## src/rtl/spike_decoder.sv

```systemverilog
// spike_decoder
//   Decodes a thermometer-coded spike train into a spike time. A start
//   request opens a window of P = 2^TP_W cycles. During the window,
//   time_val counts 0..P-1 in lockstep with the external spike generator.
//   Each rising edge of the window samples spike_in once.
//   After the last sample the result is held in HOLD until it is accepted.
//
// Ports
//   clk        in   sole clock, rising edge
//   rst_n      in   asynchronous active-low reset
//   start      in   open one decode window (honoured in IDLE, or in HOLD on accept)
//   spike_in   in   spike train, high for the first N cycles of a window
//   time_val   out  [TP_W:0] window time index t, or P outside the window
//   busy       out  high while in WINDOW
//   out_valid  out  decoded result available (HOLD)
//   out_ready  in   consumer accepts the result
//   dec_time   out  [TP_W-1:0] count of leading high samples
//   dec_null   out  window contained only low samples
//   dec_err    out  train was not thermometer-shaped, or was all high
module spike_decoder #(
  parameter int unsigned TP_W = 3
) (
  input  logic            clk,
  input  logic            rst_n,
  input  logic            start,
  input  logic            spike_in,
  output logic [TP_W:0]   time_val,
  output logic            busy,
  output logic            out_valid,
  input  logic            out_ready,
  output logic [TP_W-1:0] dec_time,
  output logic            dec_null,
  output logic            dec_err
);

  localparam int unsigned P = 1 << TP_W;
  localparam logic [TP_W:0]   T_IDLE   = (TP_W+1)'(P);
  localparam logic [TP_W:0]   T_LAST   = (TP_W+1)'(P - 1);
  localparam logic [TP_W-1:0] LEAD_MAX = '1;

  typedef enum logic [1:0] {IDLE, WINDOW, HOLD} state_e;

  state_e          state_q,     state_d;
  logic [TP_W:0]   time_q,      time_d;
  logic            busy_q,      busy_d;
  logic            out_valid_q, out_valid_d;
  logic [TP_W-1:0] lead_q,      lead_d;
  logic            low_q,       low_d;
  logic            err_q,       err_d;
  logic [TP_W-1:0] dec_time_q,  dec_time_d;
  logic            dec_null_q,  dec_null_d;
  logic            dec_err_q,   dec_err_d;
  logic            win_start;

  always_comb begin
    state_d     = state_q;
    time_d      = time_q;
    busy_d      = busy_q;
    out_valid_d = out_valid_q;
    lead_d      = lead_q;
    low_d       = low_q;
    err_d       = err_q;
    dec_time_d  = dec_time_q;
    dec_null_d  = dec_null_q;
    dec_err_d   = dec_err_q;
    win_start   = 1'b0;

    case (state_q)
      IDLE: begin
        if (start) win_start = 1'b1;
      end

      WINDOW: begin
        // A high sample counts only before the first low sample.
        // A high sample after a low sample marks the train malformed.
        // A P-th leading high also marks it malformed, and lead saturates at P-1.
        if (spike_in) begin
          if (low_q)                  err_d  = 1'b1;
          else if (lead_q == LEAD_MAX) err_d = 1'b1;
          else                         lead_d = lead_q + 1'b1;
        end else begin
          low_d = 1'b1;
        end

        if (time_q == T_LAST) begin
          // The result registers take the post-sample values directly,
          // so the final sample is included in the result.
          state_d     = HOLD;
          time_d      = T_IDLE;
          busy_d      = 1'b0;
          out_valid_d = 1'b1;
          dec_time_d  = lead_d;
          dec_err_d   = err_d;
          dec_null_d  = (lead_d == '0) && !err_d;
        end else begin
          time_d = time_q + 1'b1;
        end
      end

      HOLD: begin
        if (out_ready) begin
          out_valid_d = 1'b0;
          if (start) win_start = 1'b1;
          else       state_d   = IDLE;
        end
      end

      default: state_d = IDLE;
    endcase

    if (win_start) begin
      state_d     = WINDOW;
      time_d      = '0;
      busy_d      = 1'b1;
      out_valid_d = 1'b0;
      lead_d      = '0;
      low_d       = 1'b0;
      err_d       = 1'b0;
      dec_time_d  = '0;
      dec_null_d  = 1'b0;
      dec_err_d   = 1'b0;
    end
  end

  always_ff @(posedge clk or negedge rst_n) begin
    if (!rst_n) begin
      state_q     <= IDLE;
      time_q      <= T_IDLE;
      busy_q      <= 1'b0;
      out_valid_q <= 1'b0;
      lead_q      <= '0;
      low_q       <= 1'b0;
      err_q       <= 1'b0;
      dec_time_q  <= '0;
      dec_null_q  <= 1'b0;
      dec_err_q   <= 1'b0;
    end else begin
      state_q     <= state_d;
      time_q      <= time_d;
      busy_q      <= busy_d;
      out_valid_q <= out_valid_d;
      lead_q      <= lead_d;
      low_q       <= low_d;
      err_q       <= err_d;
      dec_time_q  <= dec_time_d;
      dec_null_q  <= dec_null_d;
      dec_err_q   <= dec_err_d;
    end
  end

  assign time_val  = time_q;
  assign busy      = busy_q;
  assign out_valid = out_valid_q;
  assign dec_time  = dec_time_q;
  assign dec_null  = dec_null_q;
  assign dec_err   = dec_err_q;

endmodule
```

## config.mk

```make
export PLATFORM = asap7
export DESIGN_NAME = spike_decoder
export DESIGN_NICKNAME = d
export VERILOG_FILES = /design/src/rtl/spike_decoder.sv
export SDC_FILE = /design/constraint.sdc
export NUM_CORES = 1
export LEC_CHECK = 0
export BUFFER_PORTS_ARGS = -buffer_cell BUFx4_ASAP7_75t_R
export CELL_PAD_IN_SITES_DETAIL_PLACEMENT = 1
export CELL_PAD_IN_SITES_GLOBAL_PLACEMENT = 1
export CORE_MARGIN = 0.5
export CORE_UTILIZATION = 45
export CORNER = WC
export CTS_BUF_LIST = BUFx8_ASAP7_75t_R
export DETAILED_ROUTE_END_ITERATION = 12
export PLACE_DENSITY = 0.79
export SYNTH_ARGS = -nofsm -noshare
export SYNTH_HDL_FRONTEND = slang
export SYNTH_SLANG_ARGS = --single-unit
```

## constraint.sdc

```tcl
# times in ps, capacitances in fF
create_clock -name clk -period 450 [get_ports clk]
set_input_delay 0 -clock clk [delete_from_list [all_inputs] [get_ports clk]]
set_output_delay 0 -clock clk [all_outputs]
set_load 2 [all_outputs]
```

==> results of run 1 <==
==> routing by layer <==
metal  track usage (%)  wire (µm)  vias to the layer above
M1                   -          -                      380
M2                19.4         99                      516
M3                17.8        136                       45
M4                2.18         15                       14
M5                2.34          6                        0
M6                   0          0                        0
M7                   0          0                        -
==> worst paths after layout <==
path / start / endpoint / slack, ps
max: state_q[0] / dec_null / 84
min: rst_n / time_val[1] / 6
max reg2reg: state_q[0] / dec_null / 84
min reg2reg: out_valid / out_valid / 85
max in group asynchronous: rst_n / time_val[3] / 380
min in group clk: start / out_valid / 12
==> where the power goes <==
part / switching (W) / internal, W / total [W]
logic: 0.0000428 / 0.0000525 / 0.0000954
clock network: 0.0000121 / 0.0000235 / 0.0000356
registers: 0.0000186 / 0.0000566 / 0.0000753
total: 0.0000734 / 0.000133 / 0.000206
==> kinds of logic after synthesis <==
| family | Yosys count |
|---|---|
| AOI/OAI and AO/OA | 25 |
| xor gates and xnor gates | 1 |
| DFF | 18 |
| buffers and inverters | 24 |
| and+or+nand+nor | 31 |
| other | 1 |
==> layout make-up <==
type,instances,area share (%)
flip-flops and latches,18,37.9
repair buffers,20,10.5
clock buffers,4,3.89
well taps,40,6.48
inverters,18,4.70
multi-input cells,57,32.1
tie cells,18,4.38
==> flip-flops by register name, summed over array words and instances, names as in the netlist <==
signal and flops:
busy 1, dec_err 1, dec_null 1, dec_time 3, err_q 1, lead_q 3, low_q 1, out_valid 1
state_q 2, time_val 4
==> metrics by stage <==
step | util, % | hold slack [ps] | instance area [µm²]
detailed placement | 57.2 | 16.5 | 17.0
global route | 60.5 | 11.6 | 18.0
global placement | 57.2 | 16.8 | 17.0
CTS | 60.5 | 8.32 | 18.0
floorplan | - | -42.8 | 14.8
finish | 60.5 | 5.50 | 18.0
==> worst max-delay path: stages (launching register included) <==
cell and delay [ps]:
DFFASRHQNx1 117, INVx2 37, AND5x2 74, AND5x1 66, AO33x2 43
==> what timing repair did <==
action                    CTS  global route
gates resized for setup     0             0
hold buffers                4             0
hold endpoints to repair   21             0
setup buffers               0             0
==> cells in the mapped netlist (2+ instances only) <==
| cell | count | area [µm²] |
|---|---|---|
| DFFASRHQNx1 | 18 | 6.82 |
| INVx1 | 15 | 0.656 |
| AO21x1 | 9 | 0.787 |
| AND2x2 | 6 | 0.525 |
| AND3x1 | 6 | 0.525 |
| OA21x2 | 5 | 0.510 |
| OAI21x1 | 5 | 0.583 |
| OR3x1 | 5 | 0.437 |
| BUFx2 | 4 | 0.292 |
| NOR2x1 | 4 | 0.350 |
| NAND2x1 | 3 | 0.262 |
| OR2x2 | 3 | 0.262 |
| INVx2 | 2 | 0.117 |
| OA211x2 | 2 | 0.233 |
| OR4x1 | 2 | 0.204 |
==> impl_metrics.json, run 1 <==
{
  "status": "complete, no violations",
  "grt_max_degree": 19,
  "dr.pass1.iters": 2,
  "ctsHtreeMaxLevel": 1,
  "rsz0062_at_grt": "false",
  "yosys_warnings": 1,
  "power_w": 0.000206,
  "die_area_um2": 43.3,
  "start_kind": "register",
  "vias_per_cell": 5.46,
  "grt.total_usage_pct": 8.54,
  "pin_count": 16,
  "setup_tns_ps": 0,
  "crit_arrival_ps": 400,
  "multi_input_area_um2": 5.77,
  "cts_made_buffers": 3,
  "clock_latency_ps": 63,
  "synth_comb_area_leader": "simple AND/OR/NAND/NOR gates",
  "synth_area_um2": 14.0,
  "ir_drop_v": 0.00526,
  "synthArstFlopShare_pct": 100,
  "cts_tree": "built",
  "core_area_um2": 29.7,
  "synth-simple-area-share_pct": 21.2,
  "finalWirelength_um": 259,
  "dp_cells": 167,
  "clkTransAtPathRegs_ps": 22,
  "drc": 0,
  "root_buffer": "BUFx8",
  "hold_class": "in2async",
  "vias": 955,
  "setup.worst_path.class": "reg2reg",
  "synth_compound_area_share_pct": 18.8,
  "grt_first_pass_wirelength_um": 458,
  "yosys.area_share.xor_xnor_pct": 1.14,
  "report.final.slew_viol_count": 0,
  "initial_core_util_pct": 47.1,
  "hold_violations": 0,
  "netlist_instances": 100,
  "rows": 20,
  "power.density_nw_per_um2": 11500,
  "synth_fa_ha_area_share_pct": 0,
  "critPathRequiredTime_ps": 484,
  "period_share_pct": 81.3,
  "cts.sinks": 18,
  "numPortBuffers": 15,
  "area_growth_pct": 28.4,
  "die_width_um": 6.58,
  "die_h_um": 6.58,
  "fmax_mhz": 2730,
  "ys_ff_latch": 18,
  "synth-seq-area-share_pct": 48.7,
  "synth_cell_type_count": 26,
  "finClkSkew_ps": 2.46,
  "tightest_slew_ps": 125,
  "stdcell_count": 175,
  "hpwl_um": 198,
  "crit_path_end_kind": "register",
  "drv_cap": 0,
  "relSlewSlack_pct": 61.0,
  "routabilityCongestion": 0.477,
  "avgSynthCellArea_um2": 0.140,
  "grt-ovfl-total": 0,
  "register_area_um2": 6.82,
  "fillers": 230,
  "final_cell_mix": "DFFASRHQNx1, TIEHIx1, INVx1, BUFx4, AO21x1",
  "grt_pass1_vias": 1019,
  "reg2reg_depth": 4,
  "leakagePower_nw": 186,
  "finalWorstSetupSlack_ps": 84.3,
  "dpl_worst_slack_ps": 80.8,
  "drt_iter0_markers": 31,
  "min_period_ps": 366,
  "fin_nets": 141,
  "ys.flop_type": "DFFASRHQNx1",
  "antenna_cells": 0,
  "wl_per_cell_um": 1.48,
  "route.antenna.remaining_nets": 0,
  "drive_gt1_share_pct": 34.1,
  "setup_violations": 0,
  "crit_fanout": 7,
  "clk_path_buf_depth": 2
}
Note: power is estimated with default switching activity, not from simulation.
==> run 2: changes to the inputs <==
Settings changed: ABC_AREA set to 1, CORE_UTILIZATION 45 to 42, PLACE_DENSITY 0.79 to 0.77.
Clock period 450 ps to 320 ps, I/O delays scaled along.
==> run 2 against run 1 <==
Compared with the run above:
- combinational power increased by 96%
- core utilization increased by 1.7 points
- synthesized cell count increased by 2.0%
==> impl_metrics.json, run 2 <==
{
  "pin_count": 16,
  "wl_per_cell_um": 1.44,
  "grt_first_pass_wirelength_um": 470,
  "cts.sinks": 18,
  "hpwl_um": 223,
  "fin_nets": 166,
  "die_area_um2": 47.1,
  "yosys_warnings": 1,
  "timing.hold.ws_ps": 5.04,
  "dpl_worst_slack_ps": -0.00380,
  "vias_per_cell": 5.38,
  "multi_input_area_um2": 6.39,
  "netlist_instances": 102,
  "synthTopCellsByCount": "DFFASRHQNx1, NAND2x1, INVx1",
  "ctsHtreeMaxLevel": 1,
  "relSlewSlack_pct": 61.6,
  "status": "complete, no violations",
  "start_kind": "register",
  "die_width_um": 6.86,
  "core_area_um2": 32.8,
  "drt_iter0_markers": 3,
  "ir_drop_v": 0.0106,
  "fmax_mhz": 3170,
  "min_period_ps": 316,
  "critPathRequiredTime_ps": 354,
  "numPortBuffers": 15,
  "period_share_pct": 98.7,
  "drv_cap": 0,
  "hold_violations": 0,
  "route.antenna.remaining_nets": 0,
  "ys.flop_type": "DFFASRHQNx1",
  "area_growth_pct": 41.1,
  "rsz0062_at_grt": "true",
  "fillers": 259,
  "crit_arrival_ps": 349,
  "leakagePower_nw": 216,
  "synth-seq-area-share_pct": 47.3,
  "top_layer": "M5",
  "largest_reg_flops": 4,
  "routabilityCongestion": 0.506,
  "grt.total_usage_pct": 7.95,
  "p_comb_share_pct": 58.1,
  "swShare_pct": 40.8,
  "dr.pass1.iters": 2,
  "yosysMostFrequentCell": "DFFASRHQNx1",
  "p_int_w": 0.000190,
  "register_area_um2": 6.82,
  "synth_top_area_share_pct": 47.3,
  "synth_area_leaders": "DFFASRHQNx1, NAND2x1, OAI21x1",
  "synth_cell_type_count": 23,
  "vias": 1081,
  "rows": 21,
  "postPlaceCellArea_um2": 19.3,
  "fin_area_um2": 20.4,
  "cts_made_buffers": 3,
  "m2_length_um": 104,
  "grt_pass1_vias": 1072,
  "final_cell_mix": "DFFASRHQNx1, TIEHIx1, NAND2x1, BUFx2, BUFx4",
  "setup_violations": 0,
  "root_buffer": "BUFx8",
  "clkTransAtPathRegs_ps": 21,
  "drc": 0,
  "tightest_slew_ps": 123,
  "crit_fanout": 4,
  "p_seq_share_pct": 29.1,
  "clk_path_buf_depth": 2,
  "finalWirelength_um": 289,
  "synth_area_um2": 14.4,
  "initial_core_util_pct": 44.1,
  "ys_ff_latch": 18,
  "wl_m3_um": 159,
  "grt-ovfl-total": 0,
  "avgSynthCellArea_um2": 0.142,
  "crit_path_end_kind": "register",
  "antenna_cells": 0,
  "synthArstFlopShare_pct": 100,
  "drive_gt1_share_pct": 36.5,
  "finClkSkew_ps": 1.89,
  "hold_class": "in2reg",
  "synth_area_leader_cell": "DFFASRHQNx1",
  "p_switching_w": 0.000131,
  "cts_tree": "built",
  "setup.worst_path.class": "reg2reg",
  "report.final.slew_viol_count": 0,
  "finalWorstSetupSlack_ps": 4.12,
  "grt_max_degree": 19,
  "pwr-share-clk_pct": 12.8,
  "m4RoutedLength_um": 17,
  "clock_latency_ps": 62,
  "die_h_um": 6.86,
  "power.density_nw_per_um2": 15800
}
## run 2: layer usage
metal,track usage [%],up-vias
M1,-,413
M2,16.8,607
M3,17.2,46
M4,1.56,15
M5,3.09,0
M6,0,0
M7,0,-
## run 2: metrics by stage
step | setup TNS, ps | cells | utilization (%) | total power (W)
CTS | 0 | 199 | 61.3 | 0.000315
global placement | 0 | 193 | 58.8 | 0.000268
global route | -18.7 | 201 | 62.2 | 0.000334
detailed placement | -0.00380 | 193 | 58.8 | 0.000271
floorplan | -200 | 119 | - | 0.000213
finish | 0 | 201 | 62.2 | 0.000321
## run 2: critical path: stages (launching register included)
cell         delay [ps]
DFFASRHQNx1         108
INVx3                23
NAND2x2              25
BUFx6f               37
BUFx4f               32
NAND2x1              20
AND3x1               40
## run 2: cell type report
cell class	count	area share [%]
timing repair buffer	38	17.0
tap	42	6.01
multi-input combinational	60	31.4
sequential	18	33.5
clock buffer	3	2.58
inverter	22	5.73
tie	18	3.87
## run 2: power by group through the flow
stage               Combinational, W  Sequential (W)  Clock (W)
floorplan                   0.000119       0.0000946          0
global placement            0.000174       0.0000935          0
detailed placement          0.000177       0.0000942          0
CTS                         0.000181       0.0000934  0.0000414
global route                0.000196       0.0000946  0.0000432
finish                      0.000187       0.0000934  0.0000410
## run 2: path summary, 6_finish.rpt
check / end / slack (ps) / from / cells after the start
worst max-delay path: lead_q[2] / 4 / state_q[0] / 6
worst min-delay path: dec_null / 5 / spike_in / 4
worst max register to register: lead_q[2] / 4 / state_q[0] / 6
worst min register to register: dec_err / 84 / dec_err / 1
max in group asynchronous: time_val[3] / 249 / rst_n / 3
min in group asynchronous: dec_time[2] / 7 / rst_n / 3
## run 2: cells by family (layout without fill, tap and decap cells)
| group | count (synthesis) | after routing | synth area share [%] |
|---|---|---|---|
| buffers and inverters | 23 | 63 | 8.59 |
| AOI/OAI and AO/OA | 24 | 24 | 18.2 |
| DFF | 18 | 18 | 47.3 |
| and+or+nand+nor | 36 | 36 | 25.7 |
| other | 1 | 18 | 0.303 |
## run 2: what timing repair did
| action | in CTS | in global routing |
|---|---|---|
| endpoints found under the hold margin | 20 | 0 |
| resized for setup | 2 | 5 |
| setup buffers | 0 | 2 |
| pin swaps | 1 | 5 |
| hold buffers | 3 | 0 |
| setup endpoints to repair | 1 | 12 |
==> run 3: changes to the inputs <==
Settings changed: CORE_UTILIZATION 42 to 40, CTS_BUF_LIST BUFx8_ASAP7_75t_R to unset, PLACE_DENSITY 0.77 to 0.74.
==> run 3 against run 2 <==
Compared with the run above:
- the flow now finishes with violations (setup timing)
- first-iteration DRC count rose to 5.7 times the previous value
- final cell count grew 1.0%
- sequential power is 0.7% lower
- die area increased by 4.3%
- combinational power is 3% lower
- critical path type unchanged
- largest cell class unchanged
- largest power group unchanged
==> impl_metrics.json, run 3 (synthesized netlist as in run 2, its figures left out) <==
{
  "min_from": "out_ready",
  "reg2reg_to": "dec_time[2]",
  "initial_core_util_pct": 40.9,
  "tightest_slew_ps": 129,
  "violations": "setup timing",
  "final_common_cell": "BUFx2",
  "setup.worst_path.class": "reg2reg",
  "root_buffer": "BUFx2",
  "clock_latency_ps": 66,
  "dpl_worst_slack_ps": -5.95,
  "die_area_um2": 49.1,
  "ir_drop_v": 0.00413,
  "m4RoutedLength_um": 16,
  "leakagePower_nw": 210,
  "hpwl_um": 208,
  "multi_input_area_um2": 6.50,
  "drc": 0,
  "postPlaceCellArea_um2": 19.0,
  "grt_pass1_vias": 1019,
  "core_area_um2": 35.3,
  "whs_path_depth": 4,
  "crit_fanout": 6,
  "ctsHtreeMaxLevel": 1,
  "register_area_um2": 6.82,
  "crit_path_end_kind": "register",
  "reg2reg_depth": 5,
  "min_to": "state_q[1]",
  "dp_cells": 191,
  "wl_m3_um": 141,
  "setup_tns_ps": -5.69,
  "reg2reg_slack_ps": -3,
  "grt_first_pass_wirelength_um": 459,
  "clkTransAtPathRegs_ps": 47,
  "stdcell_count": 203,
  "m2_length_um": 104,
  "report.final.slew_viol_count": 0,
  "vias_per_cell": 5.20,
  "crit_arrival_ps": 360,
  "wl_per_cell_um": 1.33,
  "die_width_um": 7.01,
  "drv_cap": 0,
  "grt-ovfl-total": 0,
  "relSlewSlack_pct": 59.6,
  "min_period_ps": 323,
  "fmax_mhz": 3100,
  "utilization_pct": 57.3,
  "rsz0062_at_grt": "true",
  "status": "finished with violations",
  "cts_tree": "built",
  "finClkSkew_ps": 5.30,
  "fin_area_um2": 20.2,
  "routabilityCongestion": 0.480,
  "drt_iter0_markers": 17,
  "largest_reg_flops": 4,
  "cts.sinks": 18,
  "grt_max_degree": 19,
  "cts_made_buffers": 3,
  "finalWorstSetupSlack_ps": -2.89,
  "grt.total_usage_pct": 7.66,
  "fillers": 265,
  "pin_count": 16,
  "setup_violations": 4,
  "hold_class": "in2reg",
  "rows": 22,
  "die_h_um": 7.01,
  "start_kind": "register",
  "numPortBuffers": 15,
  "r2r_start": "time_val[3]",
  "finalWirelength_um": 271,
  "final_cell_mix": "BUFx2, DFFASRHQNx1, TIEHIx1",
  "area_growth_pct": 40.0,
  "route.antenna.remaining_nets": 0,
  "antenna_cells": 0,
  "period_share_pct": 101,
  "vias": 1055,
  "dr.pass1.iters": 2,
  "fin_nets": 166,
  "clk_path_buf_depth": 2,
  "critPathRequiredTime_ps": 357,
  "drive_gt1_share_pct": 36.5,
  "power.density_nw_per_um2": 14700,
  "hold_violations": 0
}
==> run 3: cell count changes in the layout (fill, tap and decap cells not counted), moves of 2 or more <==
cell / change
NAND2x1: -2
BUFx3: -3
NAND2x2: +2
BUFx8: -3
BUFx2: +6
==> run 3: worst max-delay path by stage <==
stage	start	cells after the start	end
after floorplan	state_q[1]	5	dec_time[0]
after global placement	time_val[0]	6	dec_time[0]
after detailed placement	state_q[0]	5	time_val[2]
after CTS	state_q[1]	5	dec_time[2]
after global routing	state_q[1]	5	dec_time[2]
final	time_val[3]	5	dec_time[2]
==> run 3: report_power, final <==
| part | switching [W] | leakage, nW | total (W) | internal [W] |
|---|---|---|---|---|
| clock network | 0.0000156 | 2.83 | 0.0000233 | 0.00000760 |
| registers | 0.0000160 | 39.5 | 0.0000927 | 0.0000767 |
| logic | 0.0000968 | 168 | 0.000182 | 0.0000848 |
==> run 3: metal layers <==
metal	vias to the layer above	track usage [%]	part of all wire [%]
M1	413	-	-
M2	582	16.8	38
M3	46	15.3	52
M4	14	2.13	5.9
M5	0	3.35	3.3
M6	0	0	0
M7	-	0	0
==> run 3: critical path, stage by stage, from the launching register on <==
cell	delay [ps]
DFFASRHQNx1	108
NAND2x1	50
NOR3x2	46
NOR2x2	44
INVx3	22
OAI21x1	21
==> run 3: metrics by stage <==
step           power, W  hold WS, ps
6_report       0.000298         7.32
5_1_grt        0.000309         3.81
4_1_cts        0.000295         4.59
3_5_place_dp   0.000265         17.9
3_3_place_gp   0.000262         17.5
2_1_floorplan  0.000213        -42.8
==> run 3: repair_timing <==
item | CTS | global route
pin swaps | 3 | 6
setup endpoints to repair | 10 | 14
hold endpoints to repair | 22 | 0
resized for setup | 4 | 5
hold buffers | 6 | 0
setup buffers | 2 | 1
==> run 3: final cells by class <==
class | instances | area share (%)
inverters | 22 | 5.70
clock buffers | 3 | 1.08
tie cells | 18 | 3.90
repair buffers | 38 | 17.0
well taps | 44 | 6.35
flip-flops and latches | 18 | 33.8
multi-input cells | 60 | 32.2
